===== config.mk =====
export PLATFORM = ihp-sg13g2
export DESIGN_NAME = pe_stream_acc
export DESIGN_NICKNAME = d
export VERILOG_FILES = /design/src/rtl/pe_stream_acc.sv
export SDC_FILE = /design/constraint.sdc
export NUM_CORES = 2
export LEC_CHECK = 0
export ABC_AREA = 1
export ABC_CLOCK_PERIOD_IN_PS = 7900
export BUFFER_PORTS_ARGS = -buffer_cell sg13g2_buf_1
export CORE_MARGIN = 22
export CORE_UTILIZATION = 35
export DETAILED_ROUTE_END_ITERATION = 12
export GPL_ROUTABILITY_DRIVEN = 0
export PLACE_DENSITY = 0.61
export SLEW_MARGIN = 40
export SYNTH_ARGS = -nofsm -noshare
export SYNTH_HDL_FRONTEND = slang
export SYNTH_SLANG_ARGS = --single-unit

===== constraint.sdc =====
create_clock -name clk_i -period 7.9 [get_ports clk_i]
set_input_delay 2.37 -clock clk_i [delete_from_list [all_inputs] [get_ports clk_i]]
set_output_delay 2.37 -clock clk_i [all_outputs]
set_load 0.05 [all_outputs]

===== src/rtl/pe_stream_acc.sv =====
// Processing element: selectable operands -> ALU/accumulator -> elastic output FIFO.
// Latency: a fire at cycle t shows on out_data_o at t+1 when the FIFO was empty.
// Backpressure: ready_o drops while the FIFO is full; nothing is lost. Optional macro PE_SAT_EN saturates ADD/SUB/ACC.
module pe_stream_acc #(
    parameter int DATA_W     = 32,
    parameter int N_NEIGH    = 4,
    parameter int RF_DEPTH   = 4,
    parameter int ACC_CNT_W  = 8,
    parameter int FIFO_DEPTH = 2,
    localparam int SEL_W     = $clog2(N_NEIGH + 3),
    localparam int RFI_W     = $clog2(RF_DEPTH)
) (
    input  logic                      clk_i,
    input  logic                      rst_i,
    input  logic                      flush_i,
    input  logic [2:0]                op_i,
    input  logic [SEL_W-1:0]          sel_a_i,
    input  logic [SEL_W-1:0]          sel_b_i,
    input  logic [DATA_W-1:0]         imm_i,
    input  logic [ACC_CNT_W-1:0]      acc_len_i,
    input  logic                      rf_wr_en_i,
    input  logic [RFI_W-1:0]          rf_wr_idx_i,
    input  logic [RFI_W-1:0]          rf_rd_idx_i,
    input  logic [N_NEIGH*DATA_W-1:0] neigh_data_i,
    input  logic [N_NEIGH-1:0]        neigh_valid_i,
    output logic                      ready_o,
    output logic [DATA_W-1:0]         out_data_o,
    output logic                      out_valid_o,
    input  logic                      out_ready_i
);

    localparam int PTR_W = (FIFO_DEPTH > 1) ? $clog2(FIFO_DEPTH) : 1;
    localparam int CNT_W = $clog2(FIFO_DEPTH + 1);

    localparam logic [2:0] OP_NOP    = 3'd0;
    localparam logic [2:0] OP_ADD    = 3'd1;
    localparam logic [2:0] OP_SUB    = 3'd2;
    localparam logic [2:0] OP_MUL    = 3'd3;
    localparam logic [2:0] OP_MAX    = 3'd4;
    localparam logic [2:0] OP_ACC    = 3'd5;
    localparam logic [2:0] OP_ACCMAX = 3'd6;
    localparam logic [2:0] OP_PASS   = 3'd7;

    localparam logic [DATA_W-1:0] SMAX = {1'b0, {(DATA_W-1){1'b1}}};
    localparam logic [DATA_W-1:0] SMIN = {1'b1, {(DATA_W-1){1'b0}}};

    // State
    logic [DATA_W-1:0]    r_self;
    logic [DATA_W-1:0]    r_rf  [RF_DEPTH];
    logic [DATA_W-1:0]    r_acc;
    logic [ACC_CNT_W-1:0] r_cnt;
    logic [DATA_W-1:0]    r_mem [FIFO_DEPTH];
    logic [PTR_W-1:0]     r_wptr;
    logic [PTR_W-1:0]     r_rptr;
    logic [CNT_W-1:0]     r_count;

    // Combinational nets
    logic [DATA_W:0]      w_opa;
    logic [DATA_W:0]      w_opb;
    logic [DATA_W-1:0]    w_a;
    logic [DATA_W-1:0]    w_b;
    logic                 w_a_vld;
    logic                 w_b_vld;
    logic [DATA_W-1:0]    w_rf_rd;
    logic                 w_need_b;
    logic                 w_is_acc;
    logic                 w_full;
    logic                 w_fire;
    logic                 w_push;
    logic                 w_pop;
    logic [DATA_W-1:0]    w_alu;
    logic [DATA_W-1:0]    w_acc_new;
    logic [DATA_W-1:0]    w_result;
    logic [ACC_CNT_W-1:0] w_len_eff;
    logic [ACC_CNT_W:0]   w_cnt_inc;
    logic                 w_acc_done;

    // Add, wrapping or clamped to the signed range
    function automatic logic [DATA_W-1:0] f_add(input logic [DATA_W-1:0] a, input logic [DATA_W-1:0] b);
        logic [DATA_W-1:0] s;
        s = a + b;
`ifdef PE_SAT_EN
        if ((a[DATA_W-1] == b[DATA_W-1]) && (s[DATA_W-1] != a[DATA_W-1]))
            s = a[DATA_W-1] ? SMIN : SMAX;
`endif
        return s;
    endfunction

    // Subtract, wrapping or clamped to the signed range
    function automatic logic [DATA_W-1:0] f_sub(input logic [DATA_W-1:0] a, input logic [DATA_W-1:0] b);
        logic [DATA_W-1:0] s;
        s = a - b;
`ifdef PE_SAT_EN
        if ((a[DATA_W-1] != b[DATA_W-1]) && (s[DATA_W-1] != a[DATA_W-1]))
            s = a[DATA_W-1] ? SMIN : SMAX;
`endif
        return s;
    endfunction

    // Signed maximum
    function automatic logic [DATA_W-1:0] f_max(input logic [DATA_W-1:0] a, input logic [DATA_W-1:0] b);
        return ($signed(a) > $signed(b)) ? a : b;
    endfunction

    // Operand mux: returns {valid, data}; unused codes read as zero and invalid
    function automatic logic [DATA_W:0] f_operand(
        input logic [SEL_W-1:0]          sel,
        input logic [N_NEIGH*DATA_W-1:0] nd,
        input logic [N_NEIGH-1:0]        nv,
        input logic [DATA_W-1:0]         self_v,
        input logic [DATA_W-1:0]         rf_v,
        input logic [DATA_W-1:0]         imm_v
    );
        logic [DATA_W:0] r;
        r = '0;
        for (int i = 0; i < N_NEIGH; i++)
            if (sel == SEL_W'(i)) r = {nv[i], nd[i*DATA_W +: DATA_W]};
        if (sel == SEL_W'(N_NEIGH))     r = {1'b1, self_v};
        if (sel == SEL_W'(N_NEIGH + 1)) r = {1'b1, rf_v};
        if (sel == SEL_W'(N_NEIGH + 2)) r = {1'b1, imm_v};
        return r;
    endfunction

    // RF read returns the pre-write value since the write lands on the clock edge
    assign w_rf_rd = r_rf[rf_rd_idx_i];

    assign w_opa   = f_operand(sel_a_i, neigh_data_i, neigh_valid_i, r_self, w_rf_rd, imm_i);
    assign w_opb   = f_operand(sel_b_i, neigh_data_i, neigh_valid_i, r_self, w_rf_rd, imm_i);
    assign w_a     = w_opa[DATA_W-1:0];
    assign w_a_vld = w_opa[DATA_W];
    assign w_b     = w_opb[DATA_W-1:0];
    assign w_b_vld = w_opb[DATA_W];

    assign w_need_b = (op_i == OP_ADD) || (op_i == OP_SUB) || (op_i == OP_MUL) || (op_i == OP_MAX);
    assign w_is_acc = (op_i == OP_ACC) || (op_i == OP_ACCMAX);
    assign w_full   = (r_count == CNT_W'(FIFO_DEPTH));
    assign w_fire   = (op_i != OP_NOP) && w_a_vld && (!w_need_b || w_b_vld)
                      && !w_full && !flush_i && !rst_i;
    assign ready_o  = w_fire;

    // Single-cycle ALU for the non-accumulating ops
    always_comb begin
        w_alu = w_a;
        case (op_i)
            OP_ADD:  w_alu = f_add(w_a, w_b);
            OP_SUB:  w_alu = f_sub(w_a, w_b);
            OP_MUL:  w_alu = w_a * w_b;
            OP_MAX:  w_alu = f_max(w_a, w_b);
            OP_PASS: w_alu = w_a;
            default: w_alu = w_a;
        endcase
    end

    // Accumulation step: first element of a run loads, later ones combine
    assign w_len_eff  = (acc_len_i == '0) ? ACC_CNT_W'(1) : acc_len_i;
    assign w_cnt_inc  = {1'b0, r_cnt} + 1'b1;
    assign w_acc_done = (w_cnt_inc >= {1'b0, w_len_eff});
    assign w_acc_new  = (r_cnt == '0) ? w_a :
                        (op_i == OP_ACC) ? f_add(r_acc, w_a) : f_max(r_acc, w_a);

    assign w_result = w_is_acc ? w_acc_new : w_alu;
    assign w_push   = w_fire && (!w_is_acc || w_acc_done);
    assign w_pop    = out_valid_o && out_ready_i;

    // Accumulator and run counter; cleared on completion, flush or reset
    always_ff @(posedge clk_i) begin
        if (rst_i || flush_i) begin
            r_acc <= '0;
            r_cnt <= '0;
        end else if (w_fire && w_is_acc) begin
            if (w_acc_done) begin
                r_acc <= '0;
                r_cnt <= '0;
            end else begin
                r_acc <= w_acc_new;
                r_cnt <= w_cnt_inc[ACC_CNT_W-1:0];
            end
        end
    end

    // SELF and RF capture every pushed result; flush leaves them intact
    always_ff @(posedge clk_i) begin
        if (rst_i) begin
            r_self <= '0;
            for (int i = 0; i < RF_DEPTH; i++) r_rf[i] <= '0;
        end else if (w_push) begin
            r_self <= w_result;
            if (rf_wr_en_i) r_rf[rf_wr_idx_i] <= w_result;
        end
    end

    // Output ring buffer; flush empties it ahead of any push or pop
    always_ff @(posedge clk_i) begin
        if (rst_i || flush_i) begin
            r_wptr  <= '0;
            r_rptr  <= '0;
            r_count <= '0;
            if (rst_i)
                for (int i = 0; i < FIFO_DEPTH; i++) r_mem[i] <= '0;
        end else begin
            if (w_push) begin
                r_mem[r_wptr] <= w_result;
                r_wptr <= (r_wptr == PTR_W'(FIFO_DEPTH - 1)) ? '0 : r_wptr + 1'b1;
            end
            if (w_pop)
                r_rptr <= (r_rptr == PTR_W'(FIFO_DEPTH - 1)) ? '0 : r_rptr + 1'b1;
            if (w_push && !w_pop)
                r_count <= r_count + 1'b1;
            else if (!w_push && w_pop)
                r_count <= r_count - 1'b1;
        end
    end

    assign out_valid_o = (r_count != '0);
    assign out_data_o  = out_valid_o ? r_mem[r_rptr] : '0;

endmodule

# Yosys cells after proc, flatten, opt, wreduce, memory -nomap -nowiden
# Memory sizes are Yosys's and may differ from the RTL's. A register that Yosys moved wholly into a read port is not among the register bits.
# Index checks and enable logic that the tools add are counted.
# W data, S select, Z words.
# op_classes
addsub	8
n_mul	1
n_div	0
order_cmp	3
n_eq_ne	19
shift	0
mux	47
bitwise_logic	0
n_reduce_logical	33
# op_table
cell	n
$mux W33	14
$mux W32	9
$pmux W32 S4	1
$add A32 B32 Y32	2
$gt A32 B32 Y1	2
$reduce_or A32 Y1	2
$mul A32 B32 Y32	1
$sub A32 B32 Y32	1
$eq A3 B3 Y1 const B	9
$eq A3 B2 Y1 const B	6
$mux W1	18
$logic_not A8 Y1	2
$mux W8	2
$logic_and A1 B1 Y1	10
$add A8 B1 Y9 const B	1
$eq A3 B1 Y1 const B	3
$ge A9 B8 Y1	1
$logic_not A1 Y1	7
$logic_or A1 B1 Y1	7
$logic_not A3 Y1	2
$mux W2	3
$reduce_bool A2 Y1	2
$reduce_bool A3 Y1	1
$add A1 B1 Y1 const B	2
other kinds (3)	3
# totals
register_bits	76
latch_bits	0
ramBits	192
romBits	0
output_inout_bits	34
elab_cells	119
memories	2
# mem_list
name	depth	word_bits	rd	rd_ports_with_merged_regs	write_ports	line	rtl
r_rf	4	32	1	0	4	49	logic [DATA_W-1:0] r_rf [RF_DEPTH];
r_mem	2	32	1	1	2	52	logic [DATA_W-1:0] r_mem [FIFO_DEPTH];

# Longest topological paths before layout
# logic_depth
ltp_word	19
depth_mapped	69
depth_no_buf	64

# Worst setup path before layout
# OpenSTA, ideal clock, no wires.
# synth_path
path_type	input to register
start	in sel_a_i[2]
end	mem r_rf[0][30]
t_arrival_ns	6.449
required_time_ns	7.772
slack_ns	1.323
cell_stages	46
cell_sequence	buf_16 > inv_8 > buf_16 > nor2_2 > buf_16 > buf_4 > a22oi_1 > and2_1 > nand3_1 > buf_4 > buf_4 > nand2_1 > xor2_1 > xor2_1 > xnor2_1 > xnor2_1 > xor2_1 > xor2_1 > [10 not listed] > nand2b_1 > inv_1 > nor2b_1 > nand3_1 > nand2_2 > nand2_2 > nand2_2 > nand2_2 > nand2_2 > nand2_2 > nand2_2 > nand4_1 > nand3_1 > nand3_1 > nand2_2 > nand2_2 > buf_8 > o21ai_1
# synth_lines
item	line	rtl
start, declared	17	input logic [SEL_W-1:0] sel_a_i,
end, declared	49	

==> flow_metrics.tcl <==
set metrics [dict create \
    p_int_mw 6.03 \
    antenna_left 0 \
    synth_area_leaders "dfrbpq_1 17%, nand2_1 13%, xor2_1 8.6%" \
    fp.dieW_um 511 \
    critPathMostFrequentCell "xor2_1" \
    combinationalPowerShare 0.702 \
    drt_wl_total_um 220000 \
    skew_ps 12.7 \
    routedWlPerCell_um 29.2 \
    r2r_start "r_rf[1][7]" \
    utilization 0.373 \
    cp_top_family "XOR/XNOR gates" \
    seq_area_frac_synth 0.173 \
    yosys.area_share.simple 0.358 \
    tap_cells 0 \
    grt_max_degree 9 \
    crit_fanout 8 \
    htree_levels 3 \
    timing.rr.end "r_rf[1][31]" \
    area_delta_synth_final_pct 6.02 \
    syn_inst 6765 \
    crit_cells 43 \
    final_area_sq_mm 0.0809 \
    p_seq_frac 0.174 \
    root_buffer "buf_16" \
    cts_hold_buf 0 \
    clock_path_buffers 3 \
    worstSetupPathType "in2reg" \
    drcViolationCount 0 \
    grt_pass1_vias 43000 \
    crit_buf_inv 9 \
    firstDrtPassIters 5 \
    dp_hpwl_um 189000 \
    tightest_slew_ps 545 \
    yosys.area_share.xor_xnor 0.161 \
    holdCritStartpoint "r_mem[1][9]" \
    cts.sinks 269 \
    placed_area_sq_mm 0.0777 \
    setup_viol 0 \
    p_clk_frac 0.124 \
    p_sw_frac 0.454 \
    drtIter0Drc 3261 \
    rows 123 \
    yosysTopAreaCellShare 0.173 \
    synth_area_sq_mm 0.0763 \
    max_slew_margin 0.783 \
    drv_slew 0 \
    worst_setup_path_start_kind "input pin" \
    max_stage_delay_ps 240 \
    drv_fanout 0 \
    numCtsBuffers 43 \
    hold_viol_final 0 \
    maxCapViolations 0 \
    fin_nets 7708 \
    fmax_ghz 0.132 \
    total_leakage_power_nw 8770 \
    die-area_sq_mm 0.261 \
    clk_pin_slew_worst_paths_ps 30 \
    totalPowerFinal_mw 11.1 \
    period_share 0.960 \
    worstPathArrival_ps 7740 \
    design.core.area_sq_mm 0.217 \
    whs_ps 288 \
    grt_pass1_wl_um 317000 \
    required_ps 8060 \
    ys_ff_latch 269 \
    synth_comb_area_leader "simple AND/OR/NAND/NOR gates" \
    clock_latency_ps 280 \
    p_per_area_mw_per_mm2 137 \
    min_period_ps 7580 \
    tns_ps 0 \
    antenna_cells 0 \
    synthMuxAreaShare 0.000238 \
    peakVddDrop_uv 11100 \
    antenna_found_initial 0 \
    hold_class "reg2reg" \
    synth_warnings 1 \
    cts_tree "done" \
    p_sw_mw 5.03 \
    via_count 46400 \
    crit_path_end_kind "register" \
    numPortBuffers 223 \
    crit_slowest_cell "xor2_1" \
    outcome "finished, final reports clean" \
    synth.most_common_cell "nand2_1" \
    layout-drive-gt1-share 0.0845 \
    min_to "r_mem[1][9]" \
    ios 224 \
    synth_compound_area_frac 0.171 \
    r2r_slack_ps 2690 \
    routed_via_density 6.16 \
    track_usage 0.105 \
    ys_types 39 \
    r2r_cells 41 \
    synth_top_area_cell "dfrbpq_1" \
    die_h_um 511 \
    synth_flop_cell "dfrbpq_1" \
    start_util 0.352 \
    synth_common_cells "1342 x nand2_1, 690 x nor2_1, 541 x a21oi_1" \
    syn_area_per_cell_sq_um 11.3 \
    overflow 0 \
    hold_depth 2 \
]
==> worst register-to-register path, delay by kind of cell (launching register included) <==
kind            cells  stage delay, ps
xor+xnor           13            2120
simple gates       23            2080
buf+inv             4             570
flops               1             190
compound gates      1             130
==> power groups by stage <==
stage | registers (mW) | clock network (mW) | logic, mW
CTS | 1.92 | 1.37 | 7.60
global placement | 1.94 | 0 | 7.41
floorplan | 1.93 | 0 | 6.13
detailed placement | 1.94 | 0 | 7.56
global route | 1.93 | 1.41 | 8.51
finish | 1.93 | 1.37 | 7.77
==> repair_timing <==
action	4_1_cts	5_1_grt
setup buffers	0	78
resized for setup	0	58
endpoints found under the setup margin	0	224
==> cell usage in the layout, fill, tap and decap left out, types with 2 or more instances in the layout <==
cell,n
a21o_1,101
a21oi_1,537
a21oi_2,25
a221oi_1,30
a22oi_1,159
and2_1,112
and3_1,7
buf_1,715
buf_16,49
buf_2,113
buf_4,37
buf_8,40
dfrbpq_1,269
inv_1,457
inv_2,35
inv_4,23
inv_8,7
nand2_1,1335
nand2_2,204
nand2b_1,147
nand2b_2,16
nand3_1,449
nand3b_1,22
nand4_1,31
nor2_1,688
nor2_2,61
nor2b_1,166
nor2b_2,16
nor3_1,49
nor3_2,9
nor4_1,6
o21ai_1,484
or2_1,5
or3_1,2
tiehi,269
xnor2_1,396
xor2_1,450
==> logic make-up (layout without fill, tap and decap cells) <==
group / Yosys count / count (layout)
DFF: 269 / 269
buffers and inverters: 987 / 1477
other: 1 / 269
muxes: 1 / 1
and+or+nand+nor: 3325 / 3325
xor gates and xnor gates: 846 / 846
AOI/OAI and AO/OA: 1336 / 1336
==> metal layers <==
| layer | routed length, um | GRT usage | vias to the layer above | share of wire |
|---|---|---|---|---|
| Metal5 | 232 | 0 | - | 0.0011 |
| Metal4 | 15900 | 0.00732 | 31 | 0.072 |
| Metal3 | 96400 | 0.168 | 1918 | 0.44 |
| Metal2 | 107000 | 0.253 | 21300 | 0.49 |
| Metal1 | - | - | 23100 | - |
==> how the worst max path moves through the flow <==
| stage | startpoint | to |
|---|---|---|
| 2_1_floorplan | sel_a_i[2] | r_rf[0][30] |
| 3_3_place_gp | rf_rd_idx_i[0] | r_mem[0][26] |
| 3_5_place_dp | rf_rd_idx_i[0] | r_rf[3][30] |
| 4_1_cts | sel_b_i[2] | r_mem[0][26] |
| 5_1_grt | rf_rd_idx_i[0] | r_mem[0][31] |
| 6_report | rf_rd_idx_i[0] | r_rf[1][31] |
==> layout make-up <==
class                      count  area (sq um)
clock buffer                  50          2250
tie                          269          1950
multi-input combinational   5508         52700
inverter                     523          3150
fill                       14600        136000
timing repair buffer         904          7670
sequential                   269         13200
==> flip-flops by register name, indices dropped and copies added (netlist names), named ones only <==
name     cells
r_acc       32
r_rf       128
r_rptr       1
r_self      32
r_cnt        8
r_count      2
r_wptr       1
r_mem       64
==> through the flow <==
step                      cells  setup WS [ps]
after floorplan            7033           1320
after global placement     7395          -80.0
after detailed placement   7395           -135
after CTS                  7445            173
after global routing       7523          -58.2
final                      7523            317
(Power assumes the default switching activity.)
